--- config.mk ---
export PLATFORM = ihp-sg13g2
export DESIGN_NAME = mesi_snoop_bus
export DESIGN_NICKNAME = d
export VERILOG_FILES = /design/src/rtl/mesi_snoop_bus.sv
export SDC_FILE = /design/constraint.sdc
export NUM_CORES = 1
export LEC_CHECK = 0
export BUFFER_PORTS_ARGS = -buffer_cell sg13g2_buf_2
export CORE_ASPECT_RATIO = 1.75
export CORE_MARGIN = 20
export CORE_UTILIZATION = 50
export CTS_CLUSTER_DIAMETER = 80
export DETAILED_ROUTE_END_ITERATION = 10
export PLACE_DENSITY = 0.82
export SKIP_CTS_REPAIR_TIMING = 1
export SLEW_MARGIN = 20
export SYNTH_ARGS = -nofsm -noshare
export SYNTH_HDL_FRONTEND = slang
export SYNTH_SLANG_ARGS = --single-unit
--- constraint.sdc ---
create_clock -name clk -period 2.2 [get_ports clk]
set_input_delay 0.11 -clock clk [delete_from_list [all_inputs] [get_ports clk]]
set_output_delay 0.11 -clock clk [all_outputs]
set_load 0.1 [all_outputs]
--- src/rtl/mesi_snoop_bus.sv ---
`default_nettype none
// +--------------------------------------------------------------------------+
// | mesi_snoop_bus                                                           |
// | Round-robin MESI snooping bus: arbitration, snoop broadcast, transfer.    |
// | Revision: 1.0                                                            |
// +--------------------------------------------------------------------------+
module mesi_snoop_bus #(
    parameter int NCORES    = 4,
    parameter int TAG_W     = 17,
    parameter int IDX_W     = 10,
    parameter int MEM_LAT   = 8,
    parameter int FLUSH_LAT = 4
) (
    input  logic                       clk,
    input  logic                       rst,
    input  logic [NCORES-1:0]          req_valid_i,
    input  logic [2*NCORES-1:0]        req_type_i,
    input  logic [TAG_W*NCORES-1:0]    req_tag_i,
    input  logic [IDX_W*NCORES-1:0]    req_index_i,
    output logic [NCORES-1:0]          bus_ready_o,
    output logic [NCORES-1:0]          grant_o,
    output logic                       snoop_valid_o,
    output logic [1:0]                 snoop_type_o,
    output logic [TAG_W-1:0]           snoop_tag_o,
    output logic [IDX_W-1:0]           snoop_index_o,
    output logic [$clog2(NCORES)-1:0]  snoop_src_o,
    input  logic [NCORES-1:0]          snoop_hit_i,
    input  logic [NCORES-1:0]          snoop_dirty_i,
    output logic [NCORES-1:0]          done_o,
    output logic                       shared_o,
    output logic [31:0]                txn_cnt_o
);

    localparam int SRC_W   = $clog2(NCORES);
    localparam int MAX_LAT = (MEM_LAT > FLUSH_LAT) ? MEM_LAT : FLUSH_LAT;
    localparam int CNT_W   = (MAX_LAT > 1) ? $clog2(MAX_LAT) : 1;

    localparam logic [2:0] IDLE  = 3'd0;
    localparam logic [2:0] SNOOP = 3'd1;
    localparam logic [2:0] RESP  = 3'd2;
    localparam logic [2:0] XFER  = 3'd3;
    localparam logic [2:0] DONE  = 3'd4;

    localparam logic [1:0] BUS_RDX  = 2'b01;
    localparam logic [1:0] BUS_UPGR = 2'b10;
    localparam logic [1:0] RESERVED = 2'b11;

    localparam logic [SRC_W-1:0] LAST_CORE = SRC_W'(NCORES - 1);
    localparam logic [CNT_W-1:0] MEM_CNT   = CNT_W'(MEM_LAT - 1);
    localparam logic [CNT_W-1:0] FLUSH_CNT = CNT_W'(FLUSH_LAT - 1);

    logic [2:0]         state;
    logic [SRC_W-1:0]   rr_ptr;
    logic [SRC_W-1:0]   owner;
    logic [1:0]         lat_type;
    logic [TAG_W-1:0]   lat_tag;
    logic [IDX_W-1:0]   lat_index;
    logic [CNT_W-1:0]   xfer_cnt;
    logic               shared_q;
    logic [31:0]        txn_cnt;

    logic [NCORES-1:0]  eligible;
    logic [NCORES-1:0]  hi_mask;
    logic [NCORES-1:0]  above;
    logic [NCORES-1:0]  cand;
    logic               any_eligible;
    logic [SRC_W-1:0]   winner;
    logic [1:0]         win_type;
    logic [TAG_W-1:0]   win_tag;
    logic [IDX_W-1:0]   win_index;
    logic [NCORES-1:0]  owner_oh;
    logic [NCORES-1:0]  masked_hit;
    logic [NCORES-1:0]  masked_dirty;
    logic               resp_shared;
    logic [CNT_W-1:0]   resp_cnt;

    for (genvar g = 0; g < NCORES; g++) begin : g_elig
        assign eligible[g] = req_valid_i[g] && (req_type_i[2*g +: 2] != RESERVED);
        assign owner_oh[g] = (owner == SRC_W'(g));
    end

    assign any_eligible = |eligible;

    // Round-robin: prefer eligible cores at or above rr_ptr, else wrap to the lowest.
    always_comb begin
        hi_mask = '0;
        for (int k = 0; k < NCORES; k++) begin
            hi_mask[k] = (SRC_W'(k) >= rr_ptr);
        end
        above = eligible & hi_mask;
        cand  = (|above) ? above : eligible;
        winner = '0;
        for (int k = NCORES - 1; k >= 0; k--) begin
            if (cand[k]) winner = SRC_W'(k);
        end
    end

    always_comb begin
        win_type  = '0;
        win_tag   = '0;
        win_index = '0;
        for (int k = 0; k < NCORES; k++) begin
            if (winner == SRC_W'(k)) begin
                win_type  = req_type_i[2*k +: 2];
                win_tag   = req_tag_i[k*TAG_W +: TAG_W];
                win_index = req_index_i[k*IDX_W +: IDX_W];
            end
        end
    end

    assign masked_hit   = snoop_hit_i & ~owner_oh;
    assign masked_dirty = snoop_dirty_i & ~owner_oh;
    assign resp_shared  = (lat_type != BUS_RDX) && (|masked_hit);

    always_comb begin
        if (lat_type == BUS_UPGR) begin
            resp_cnt = '0;
        end else if (|masked_dirty) begin
            resp_cnt = FLUSH_CNT;
        end else begin
            resp_cnt = MEM_CNT;
        end
    end

    always_ff @(posedge clk or posedge rst) begin
        if (rst) begin
            state     <= IDLE;
            rr_ptr    <= '0;
            owner     <= '0;
            lat_type  <= '0;
            lat_tag   <= '0;
            lat_index <= '0;
            xfer_cnt  <= '0;
            shared_q  <= 1'b0;
            txn_cnt   <= '0;
        end else begin
            case (state)
                IDLE: begin
                    if (any_eligible) begin
                        state     <= SNOOP;
                        owner     <= winner;
                        lat_type  <= win_type;
                        lat_tag   <= win_tag;
                        lat_index <= win_index;
                        rr_ptr    <= (winner == LAST_CORE) ? '0 : winner + 1'b1;
                    end
                end
                SNOOP: state <= RESP;
                RESP: begin
                    state    <= XFER;
                    xfer_cnt <= resp_cnt;
                    shared_q <= resp_shared;
                end
                XFER: begin
                    if (xfer_cnt == '0) begin
                        state <= DONE;
                    end else begin
                        xfer_cnt <= xfer_cnt - 1'b1;
                    end
                end
                DONE: begin
                    state   <= IDLE;
                    txn_cnt <= txn_cnt + 32'd1;
                end
                default: state <= IDLE;
            endcase
        end
    end

    // Outputs decode straight from registered state so reset clears them at once.
    assign bus_ready_o   = {NCORES{state == IDLE}};
    assign grant_o       = (state != IDLE) ? owner_oh : '0;
    assign snoop_valid_o = (state == SNOOP);
    assign snoop_type_o  = lat_type;
    assign snoop_tag_o   = lat_tag;
    assign snoop_index_o = lat_index;
    assign snoop_src_o   = owner;
    assign done_o        = (state == DONE) ? owner_oh : '0;
    assign txn_cnt_o     = txn_cnt;

    always_comb begin
        shared_o = 1'b0;
        if (state == RESP) begin
            shared_o = resp_shared;
        end else if ((state == XFER) || (state == DONE)) begin
            shared_o = shared_q;
        end
    end

endmodule
`default_nettype wire
==> impl_metrics.csv, run 1 <==
group,metric,value,unit
floorplan,taps,0,
worst_setup_path,worstSetupEndpointType,"register",
routing,drt_wl_total,22500,µm
floorplan,core-area,0.0154,mm²
placement,dp.cells,730,
sta,fmax,0.627,GHz
clock_tree,cts_buffer_depth,2,
global_route,grt_pass1_vias,4718,
synth,synthDistinctLibCells,29,
sta,skew,0.00581,ns
worst_setup_path,rr_startpoint,"rr_ptr[1]",
floorplan,die_area,0.0280,mm²
worst_setup_path,critPathArrivalTime,1.76,ns
outcome,failed_checks,"negative hold slack, max-fanout violations",
global_route,grt_usage,0.109,
sta,fin_setup_tns,0,ns
power_and_ir_drop,power_density,641,mW/mm²
global_route,grt_pass1_wl,33000,µm
routing,first_pass_iters,4,
clock_tree,tritoncts,"built",
synth,synth_fp_nets,642,
worst_setup_path,path_buf_inv,5,
worst_setup_path,max_stage_delay,0.35,ns
flow_run,maxCapViolCount,0,
sta,finalHoldViolations,7,
clock_tree,clkSinkCount,72,
power_and_ir_drop,switchingPower,0.00286,W
sta,fin_crit,1.59,ns
final_layout,stdcell_count,777,
floorplan,rows,43,
worst_setup_path,crit_slowest_cell,"dlygate4sd3_1",
global_route,grt_max_degree,17,
sta,fin_ws,0.606,ns
final_layout,n_fill_cell,705,
power_and_ir_drop,leakage,370,nW
sta,tightest_slew,0.468,ns
worst_setup_path,start_kind,"input port",
power_and_ir_drop,swShare,0.406,
sta,hold_ws,-0.0170,ns
routing,num_vias,4780,
clock_tree,clk_pin_slew,0.03,ns
clock_tree,clock_latency,0.30,ns
synth,synth_top_cell_by_area,"dfrbpq_1",
synth,yosysMostFrequentCell,"dfrbpq_1",
worst_setup_path,crit_family,"buffers and inverters",
power_and_ir_drop,clockPowerShare,0.220,
floorplan,start_util,0.514,
synth,ys_seq_area_frac,0.444,
floorplan,die_width,135,µm
routing,ant_nets,0,
final_layout,final_nets,901,
synth,ys_top_cells_by_count,"dfrbpq_1 (72), a21o_1 (61), nand2_1 (56)",
sta,slew_viol_final,0,
worst_setup_path,crit_chain,"dlygate4sd3_1 > buf_2 > nand2_1 > a22oi_1 > inv_1 > a21oi_1 > buf_1 > buf_1 > a221oi_1 > a22oi_1",
power_and_ir_drop,seq_power_share,0.356,
sta,rsz0062_at_grt,"false",
final_layout,multi_input_area,0.00381,mm²
clock_tree,root_buffer,"buf_8",
placement,dpl.hpwl,18400,µm
synth,syn_inst,512,
worst_setup_path,ff2ff_path_depth,8,
final_layout,regArea,0.00353,mm²
outcome,outcome,"finished with violations",
placement,io_buffer_count,206,
synth,avgSynthCellArea,15.5,µm²
global_route,antenna_found_initial,0,
final_layout,drive_gt1_frac,0.295,
routing,drcViolationCount,0,
worst_setup_path,worstReg2RegEnd,"snoop_tag_o[12]",
worst_setup_path,startpoint,"req_type_i[1]",
synth,yosys_register_bits,72,
worst_setup_path,r2r_setup_slack,0.65,ns
power_and_ir_drop,irDropWorstVdd,6580,µV
floorplan,io_pins,207,
synth,netlist.area_leader.share,0.444,
final_layout,stdcell_area,0.0110,mm²
sta,timing.slew.headroom,0.813,
worst_setup_path,endpoint,"snoop_tag_o[7]",
routing,drt_iter0_drc,431,
floorplan,die_height,207,µm
worst_setup_path,required,2.36,ns
clock_tree,cts_buffers,17,
synth,syn-cell-area,0.00795,mm²
worst_setup_path,path_class,"in2reg",
sta,drv_fanout,1,
power_and_ir_drop,p_comb_frac,0.424,
clock_tree,htree_num_levels,4,
worst_setup_path,path_depth,10,
power_and_ir_drop,internal_power,0.00418,W
placement,placed_cell_area,0.00982,mm²
placement,place_ws,0.598,ns
worst_setup_path,worstPathMaxFanout,8,
routing,wire_per_inst,29.0,µm
routing,viasPerCell,6.15,
worst_hold_path,hold_class,"in2reg",
final_layout,diodes,0,
placement,gp_congestion,0.630,
synth,yosysWarnings,1,
global_route,grt_overflow,0,
final_layout,synthToLayoutAreaGrowth,38.1,%
sta,post-route-period-util,0.724,
synth,ys.flop_type,"dfrbpq_1",
sta,setup_violations,0,
synth,yosys-top-cells-area,"dfrbpq_1 (44%), a21o_1 (9.8%), a221oi_1 (5.8%), nand2_1 (5.1%), a22oi_1 (4.4%)",
[how the worst min path moves through the flow]
| stage | startpoint | end | slack, ns | depth (start not counted) |
|---|---|---|---|---|
| after floorplan | req_index_i[0] | snoop_index_o[0] | 0.21 | 2 |
| after global placement | txn_cnt_o[31] | txn_cnt_o[31] | 0.27 | 1 |
| after detailed placement | txn_cnt_o[22] | txn_cnt_o[22] | 0.28 | 1 |
| after CTS | req_index_i[4] | snoop_index_o[4] | -0.03 | 3 |
| after global routing | req_index_i[6] | snoop_index_o[6] | 0.004 | 3 |
| final | req_index_i[7] | snoop_index_o[7] | -0.02 | 3 |
[routing by layer]
metal | routed length, µm | up-vias | GRT usage
Metal3 | 8710 | 208 | 0.146
Metal4 | 1270 | 6 | 0.0112
Metal5 | 83 | - | 0
Metal2 | 12500 | 2198 | 0.297
Metal1 | - | 2368 | -
[through the flow]
step / power (W) / util / hold slack (ns)
CTS: 0.00702 / 0.687 / -0.0318
global placement: 0.00540 / 0.636 / 0.273
floorplan: 0.00480 / - / 0.209
detailed placement: 0.00546 / 0.636 / 0.280
finish: 0.00703 / 0.710 / -0.0170
global route: 0.00732 / 0.710 / 0.00411
[flip-flops by register name, indices dropped and copies added, names as in the netlist]
name,flops
state,3
snoop_src_o,2
xfer_cnt,3
snoop_type_o,2
snoop_tag_o,17
rr_ptr,2
txn_cnt_o,32
shared_q,1
snoop_index_o,10
[final cells by class]
cell class	instances	area share
multi-input cells	357	0.347
flip-flops and latches	72	0.322
repair buffers	278	0.237
clock buffers	17	0.0683
inverters	45	0.0223
clock inverters	8	0.00397
[layout by cell type (no fill, tap or decap)]
cell	count
buf_8	1
a221oi_1	32
dfrbpq_1	72
and2_1	36
xor2_1	11
dlygate4sd3_1	22
nand2b_1	9
a22oi_1	32
nor2_1	21
nand4_1	3
a21oi_1	14
nor4_1	3
nor2b_1	4
and3_1	5
and4_1	4
o21ai_1	16
nand3b_1	1
xnor2_1	21
nor2_2	1
nor4_2	1
or2_1	3
buf_1	47
buf_2	209
buf_16	16
inv_1	53
and4_2	1
nand2_1	56
a21o_1	61
or4_1	1
nand3_1	14
nor3_1	7
[worst register-to-register path, delay by kind of cell, from the launching register on]
kind | cells | stage delay, ns
buffers and inverters | 3 | 0.44
AO/OA/AOI/OAI | 3 | 0.38
AND/OR/NAND/NOR | 2 | 0.36
flip-flops | 1 | 0.24
[logic make-up after synthesis]
logic type / after synthesis / share of synthesized area
and+or+nand+nor: 170 / 0.187
AOI/OAI and AO/OA: 155 / 0.234
buffers and inverters: 83 / 0.0767
DFF: 72 / 0.444
xor gates and xnor gates: 32 / 0.0585
[power by group through the flow]
stage | registers, W | logic, W | clock network, W
after detailed placement | 0.00251 | 0.00295 | 0
after CTS | 0.00250 | 0.00295 | 0.00157
after global placement | 0.00250 | 0.00289 | 0
after floorplan | 0.00346 | 0.00133 | 0
final | 0.00250 | 0.00298 | 0.00155
after global routing | 0.00254 | 0.00315 | 0.00163
Power figures use the tool's default switching activity.
==> inputs of run 2 (changes only) <==
==> constraint.sdc (replaced) <==
create_clock -name clk -period 1.51 [get_ports clk]
set_input_delay 0.0755 -clock clk [delete_from_list [all_inputs] [get_ports clk]]
set_output_delay 0.0755 -clock clk [all_outputs]
set_load 0.1 [all_outputs]
==> run 2 against run 1 <==
Effect of this change:
- the flow finishes with violations (max-fanout violations)
- design area rose by 3.2%
- global-route usage fell by 0.055 points
- sequential share of layout area fell by 0.98 points
- critical endpoint is now snoop_tag_o[11]
- largest cell class unchanged
- largest power group unchanged
==> impl_metrics.csv, run 2 (synthesis gave the netlist of run 1 again) <==
group,metric,value,unit
sta,post-route-period-util,0.965,
routing,viasPerCell,6.25,
global_route,grt_max_degree,17,
power_and_ir_drop,p_total,0.0105,W
power_and_ir_drop,power_density,925,mW/mm²
power_and_ir_drop,leakage,350,nW
worst_setup_path,worstReg2RegEnd,"snoop_tag_o[11]",
clock_tree,cts_buffers,17,
routing,num_vias,4999,
worst_setup_path,r2r_setup_slack,0.05,ns
worst_hold_path,whs_path_depth,3,
clock_tree,clkSinkCount,72,
floorplan,die_area,0.0280,mm²
sta,fin_crit,1.46,ns
clock_tree,htree_num_levels,4,
floorplan,taps,0,
placement,gp_congestion,0.643,
floorplan,rows,43,
worst_hold_path,hold_path_startpoint,"req_tag_i[56]",
worst_setup_path,rr_startpoint,"rr_ptr[1]",
worst_setup_path,worstPathMaxFanout,7,
final_layout,largest_reg_flops,32,
sta,tightest_slew,0.315,ns
worst_setup_path,path_class,"reg2reg",
final_layout,final_nets,917,
floorplan,die_height,207,µm
worst_hold_path,hold_class,"in2reg",
worst_setup_path,crit_top_cell,"buf_1",
worst_setup_path,crit_chain,"inv_1 > nor4_2 > nor2_1 > buf_1 > buf_1 > a21o_1 > a221oi_1 > a22oi_1",
routing,route.metal4.wl,1930,µm
worst_setup_path,crit_family,"compound AO/OA/AOI/OAI gates",
global_route,antenna_found_initial,0,
global_route,grt_pass1_wl,32900,µm
worst_setup_path,max_stage_delay,0.24,ns
final_layout,diodes,0,
worst_setup_path,ff2ff_path_depth,8,
routing,ant_nets,0,
flow_run,maxCapViolCount,0,
outcome,outcome,"finished with violations",
final_layout,stdcell_area,0.0113,mm²
final_layout,synthToLayoutAreaGrowth,42.5,%
final_layout,final_cell_mix,"buf_2 (207), dfrbpq_1 (71), a21o_1 (61)",
sta,finalHoldViolations,0,
floorplan,io_pins,207,
sta,slew_viol_final,0,
sta,drv_fanout,1,
floorplan,die_width,135,µm
clock_tree,clock_latency,0.29,ns
worst_setup_path,start_kind,"register",
worst_setup_path,crit_slowest_cell,"dfrbpq_1",
clock_tree,root_buffer,"buf_8",
global_route,grt_pass1_vias,4563,
clock_tree,clk_pin_slew,0.03,ns
routing,drt_iter0_drc,552,
placement,dpl.hpwl,18600,µm
routing,wire_per_inst,29.4,µm
sta,timing.slew.headroom,0.874,
power_and_ir_drop,irDropWorstVdd,13300,µV
placement,io_buffer_count,206,
worst_setup_path,required,1.67,ns
routing,first_pass_iters,5,
worst_setup_path,critPathArrivalTime,1.62,ns
final_layout,drive_gt1_frac,0.301,
final_layout,final_common_cell,"buf_2",
floorplan,core-area,0.0154,mm²
placement,placed_cell_area,0.00998,mm²
sta,fmax,0.686,GHz
global_route,grt_usage,0.108,
sta,skew,0.00458,ns
worst_hold_path,whs_endpoint,"snoop_tag_o[5]",
clock_tree,tritoncts,"built",
routing,metal3_length,8820,µm
sta,hold_ws,0.0209,ns
global_route,grt_overflow,0,
routing,metal2Wirelength,12800,µm
worst_setup_path,worstSetupEndpointType,"register",
final_layout,final_util,0.733,
sta,setup_violations,0,
routing,drcViolationCount,0,
worst_setup_path,path_buf_inv,3,
clock_tree,cts_buffer_depth,2,
floorplan,start_util,0.514,
outcome,failed_checks,"max-fanout violations",
routing,drt_wl_total,23500,µm
[run 2: cell types whose count changed in the layout (fill, tap and decap cells not counted), moves of 3 or more]
cell / delta
buf_1: +11
dlygate4sd3_1: +7
buf_8: +4
buf_4: +3
[run 2: worst max path at each step]
stage,start,to,slack (ns),depth (start not counted)
after floorplan,txn_cnt_o[4],txn_cnt_o[31],-0.21,8
after global placement,state[0],snoop_index_o[7],0.17,8
after detailed placement,rr_ptr[1],snoop_tag_o[11],0.09,8
after CTS,state[1],shared_o,-0.02,5
after global routing,snoop_src_o[1],shared_o,-0.03,5
final,rr_ptr[1],snoop_tag_o[11],0.05,8
[run 2: worst min-delay path, cell delays in order]
cell,delay [ns]
buf_2,0.05
a221oi_1,0.06
a22oi_1,0.06
[run 2: layer usage]
metal / part of all wire / vias up / track usage
Metal1: - / 2409 / -
Metal2: 0.54 / 2280 / 0.303
Metal3: 0.37 / 310 / 0.144
Metal4: 0.082 / 0 / 0.00586
Metal5: 0 / - / 0
[run 2: cell type report]
type | count | area (µm²)
Multi-Input combinational cell | 357 | 3840
Clock buffer | 24 | 800
Sequential cell | 72 | 3530
Inverter | 45 | 247
Timing Repair Buffer | 294 | 2860
Clock inverter | 8 | 43.5
Fill cell | 708 | 4130
[run 2: power breakdown]
part | total (W) | internal (W) | switching (W)
registers | 0.00366 | 0.00337 | 0.000293
clock network | 0.00231 | 0.00165 | 0.000662
logic | 0.00450 | 0.00122 | 0.00328
total | 0.0105 | 0.00624 | 0.00423
[run 2: per-stage QoR]
step	setup slack (ns)	std cells	setup TNS, ns
floorplan	-0.205	512	-0.751
global placement	0.170	739	0
detailed placement	0.0912	739	0
CTS	-0.0221	771	-0.0221
global route	-0.0293	800	-0.0348
finish	0.0528	800	0
==> inputs of run 3 (changes only) <==
--- a/config.mk
+++ b/config.mk
@@ -6,11 +6,12 @@
 export NUM_CORES = 1
 export LEC_CHECK = 0
 export BUFFER_PORTS_ARGS = -buffer_cell sg13g2_buf_2
-export CORE_ASPECT_RATIO = 1.75
 export CORE_MARGIN = 20
 export CORE_UTILIZATION = 50
 export CTS_CLUSTER_DIAMETER = 80
 export DETAILED_ROUTE_END_ITERATION = 10
+export GPL_ROUTABILITY_DRIVEN = 0
+export MAX_ROUTING_LAYER = Metal4
 export PLACE_DENSITY = 0.82
 export SKIP_CTS_REPAIR_TIMING = 1
 export SLEW_MARGIN = 20
==> run 3 against run 2 <==
Effect of this change:
- the flow still finishes with violations (max-fanout violations)
- design area down 0.72%
- die area fell by 1.4%
- utilization rose by 0.60 points
- count of clock-buffer cells in the layout is 7 lower
- sequential power about the same
- first-iteration DRC count is 7.6% lower
- sequential cell count did not move
- sequential share of layout area up 0.23 points
- wire length up 4.0%
- critical path depth down 1
- setup slack improved by 0.023 ns
- critical endpoint is now snoop_index_o[0]
- largest power group unchanged
- highest routed layer unchanged
==> impl_metrics.csv, run 3 (synthesis gave the netlist of run 1 again) <==
group,metric,value,unit
sta,fin_crit,1.43,ns
final_layout,multi_input_area,0.00384,mm²
worst_setup_path,path_buf_inv,2,
routing,ant_nets,0,
global_route,grt_overflow,0,
clock_tree,root_buffer,"buf_4",
floorplan,die_height,166,µm
worst_setup_path,path_class,"reg2reg",
sta,slew_viol_final,0,
sta,drv_fanout,1,
global_route,grt_max_degree,17,
sta,setup_violations,0,
worst_setup_path,max_stage_delay,0.25,ns
worst_setup_path,required,1.71,ns
worst_hold_path,hold_class,"in2reg",
clock_tree,tritoncts,"built",
global_route,grt_pass1_vias,4838,
sta,post-route-period-util,0.950,
sta,fin_setup_tns,0,ns
power_and_ir_drop,leakage,346,nW
clock_tree,htree_num_levels,4,
routing,viasPerCell,6.24,
placement,dpl.hpwl,18700,µm
worst_setup_path,crit_family,"compound AO/OA/AOI/OAI gates",
clock_tree,cts_buffer_depth,2,
final_layout,largest_reg_flops,32,
outcome,failed_checks,"max-fanout violations",
routing,num_vias,5103,
floorplan,start_util,0.522,
clock_tree,cts_buffers,17,
flow_run,maxCapViolCount,0,
power_and_ir_drop,irDropWorstVdd,15000,µV
floorplan,rows,32,
final_layout,regArea,0.00353,mm²
final_layout,diodes,0,
power_and_ir_drop,p_total,0.00957,W
outcome,outcome,"finished with violations",
final_layout,synthToLayoutAreaGrowth,41.5,%
floorplan,die_width,166,µm
worst_setup_path,crit_slowest_cell,"dfrbpq_1",
sta,tightest_slew,0.334,ns
final_layout,final_common_cell,"buf_2",
worst_setup_path,critPathArrivalTime,1.63,ns
routing,wire_per_inst,29.9,µm
final_layout,final_nets,942,
sta,finalHoldViolations,0,
floorplan,die_area,0.0276,mm²
clock_tree,clock_latency,0.33,ns
worst_setup_path,start_kind,"register",
power_and_ir_drop,power_density,852,mW/mm²
sta,skew,0.00575,ns
global_route,grt_pass1_wl,34400,µm
worst_setup_path,worstSetupEndpointType,"register",
sta,hold_ws,0.0105,ns
sta,fmax,0.697,GHz
routing,drt_wl_total,24500,µm
final_layout,n_fill_cell,629,
sta,timing.slew.headroom,0.867,
floorplan,io_pins,207,
routing,drt_iter0_drc,510,
final_layout,final_cell_mix,"buf_2 (212), dfrbpq_1 (71), a21o_1 (61)",
floorplan,taps,0,
worst_setup_path,worstPathMaxFanout,7,
global_route,antenna_found_initial,0,
global_route,grt_usage,0.151,
clock_tree,clkSinkCount,72,
routing,first_pass_iters,5,
clock_tree,clk_pin_slew,0.03,ns
routing,drcViolationCount,0,
floorplan,core-area,0.0152,mm²
worst_setup_path,crit_chain,"inv_1 > nor4_2 > nor2_1 > buf_1 > a21o_1 > a221oi_1 > a22oi_1",
placement,io_buffer_count,206,
final_layout,drive_gt1_frac,0.298,
-- run 3: layer usage --
metal | routed length, µm | global-route usage | part of all wire | vias up
Metal4 | 1560 | 0.00211 | 0.064 | 0
Metal1 | - | - | - | 2457
Metal5 | 0 | - | 0 | -
Metal2 | 12200 | 0.267 | 0.50 | 2365
Metal3 | 10800 | 0.177 | 0.44 | 281
-- run 3: path summary, 6_finish.rpt --
check / cells after the start / slack [ns] / startpoint / endpoint
setup / recovery: 7 / 0.08 / rr_ptr[1] / snoop_index_o[0]
min in group asynchronous: 3 / 0.11 / rst / snoop_tag_o[10]
max in group asynchronous: 4 / 1.06 / rst / snoop_index_o[5]
setup reg to reg: 7 / 0.08 / rr_ptr[1] / snoop_index_o[0]
hold / removal: 3 / 0.01 / req_index_i[32] / snoop_index_o[2]
hold reg to reg: 1 / 0.29 / txn_cnt_o[31] / txn_cnt_o[31]
-- run 3: power by group --
| part | total, W | internal [W] | switching [W] |
|---|---|---|---|
| Combinational | 0.00457 | 0.00124 | 0.00333 |
| Sequential | 0.00367 | 0.00337 | 0.000300 |
| Clock | 0.00134 | 0.000813 | 0.000522 |
-- run 3: worst reg2reg max path: cells and delay by family (launching register included) --
kind            cells  stage delay [ns]
buf+inv             2             0.25
simple gates        2             0.30
compound gates      3             0.49
flops               1             0.25
-- run 3: area by class of cell --
type,count,share of cell area
multi-input cells,357,0.341
inverters,45,0.0221
clock inverters,8,0.00387
repair buffers,319,0.284
flip-flops and latches,72,0.314
clock buffers,17,0.0349
-- run 3: stage by stage --
stage / worst slack (ns) / instances / instance area (µm²) / util
final: 0.0757 / 818 / 11200 / 0.739
after global routing: -0.0280 / 818 / 11200 / 0.739
after CTS: -0.0543 / 767 / 10400 / 0.684
after detailed placement: 0.0757 / 742 / 9960 / 0.655
after global placement: 0.125 / 742 / 9960 / 0.655
after floorplan: -0.205 / 512 / 7980 / -
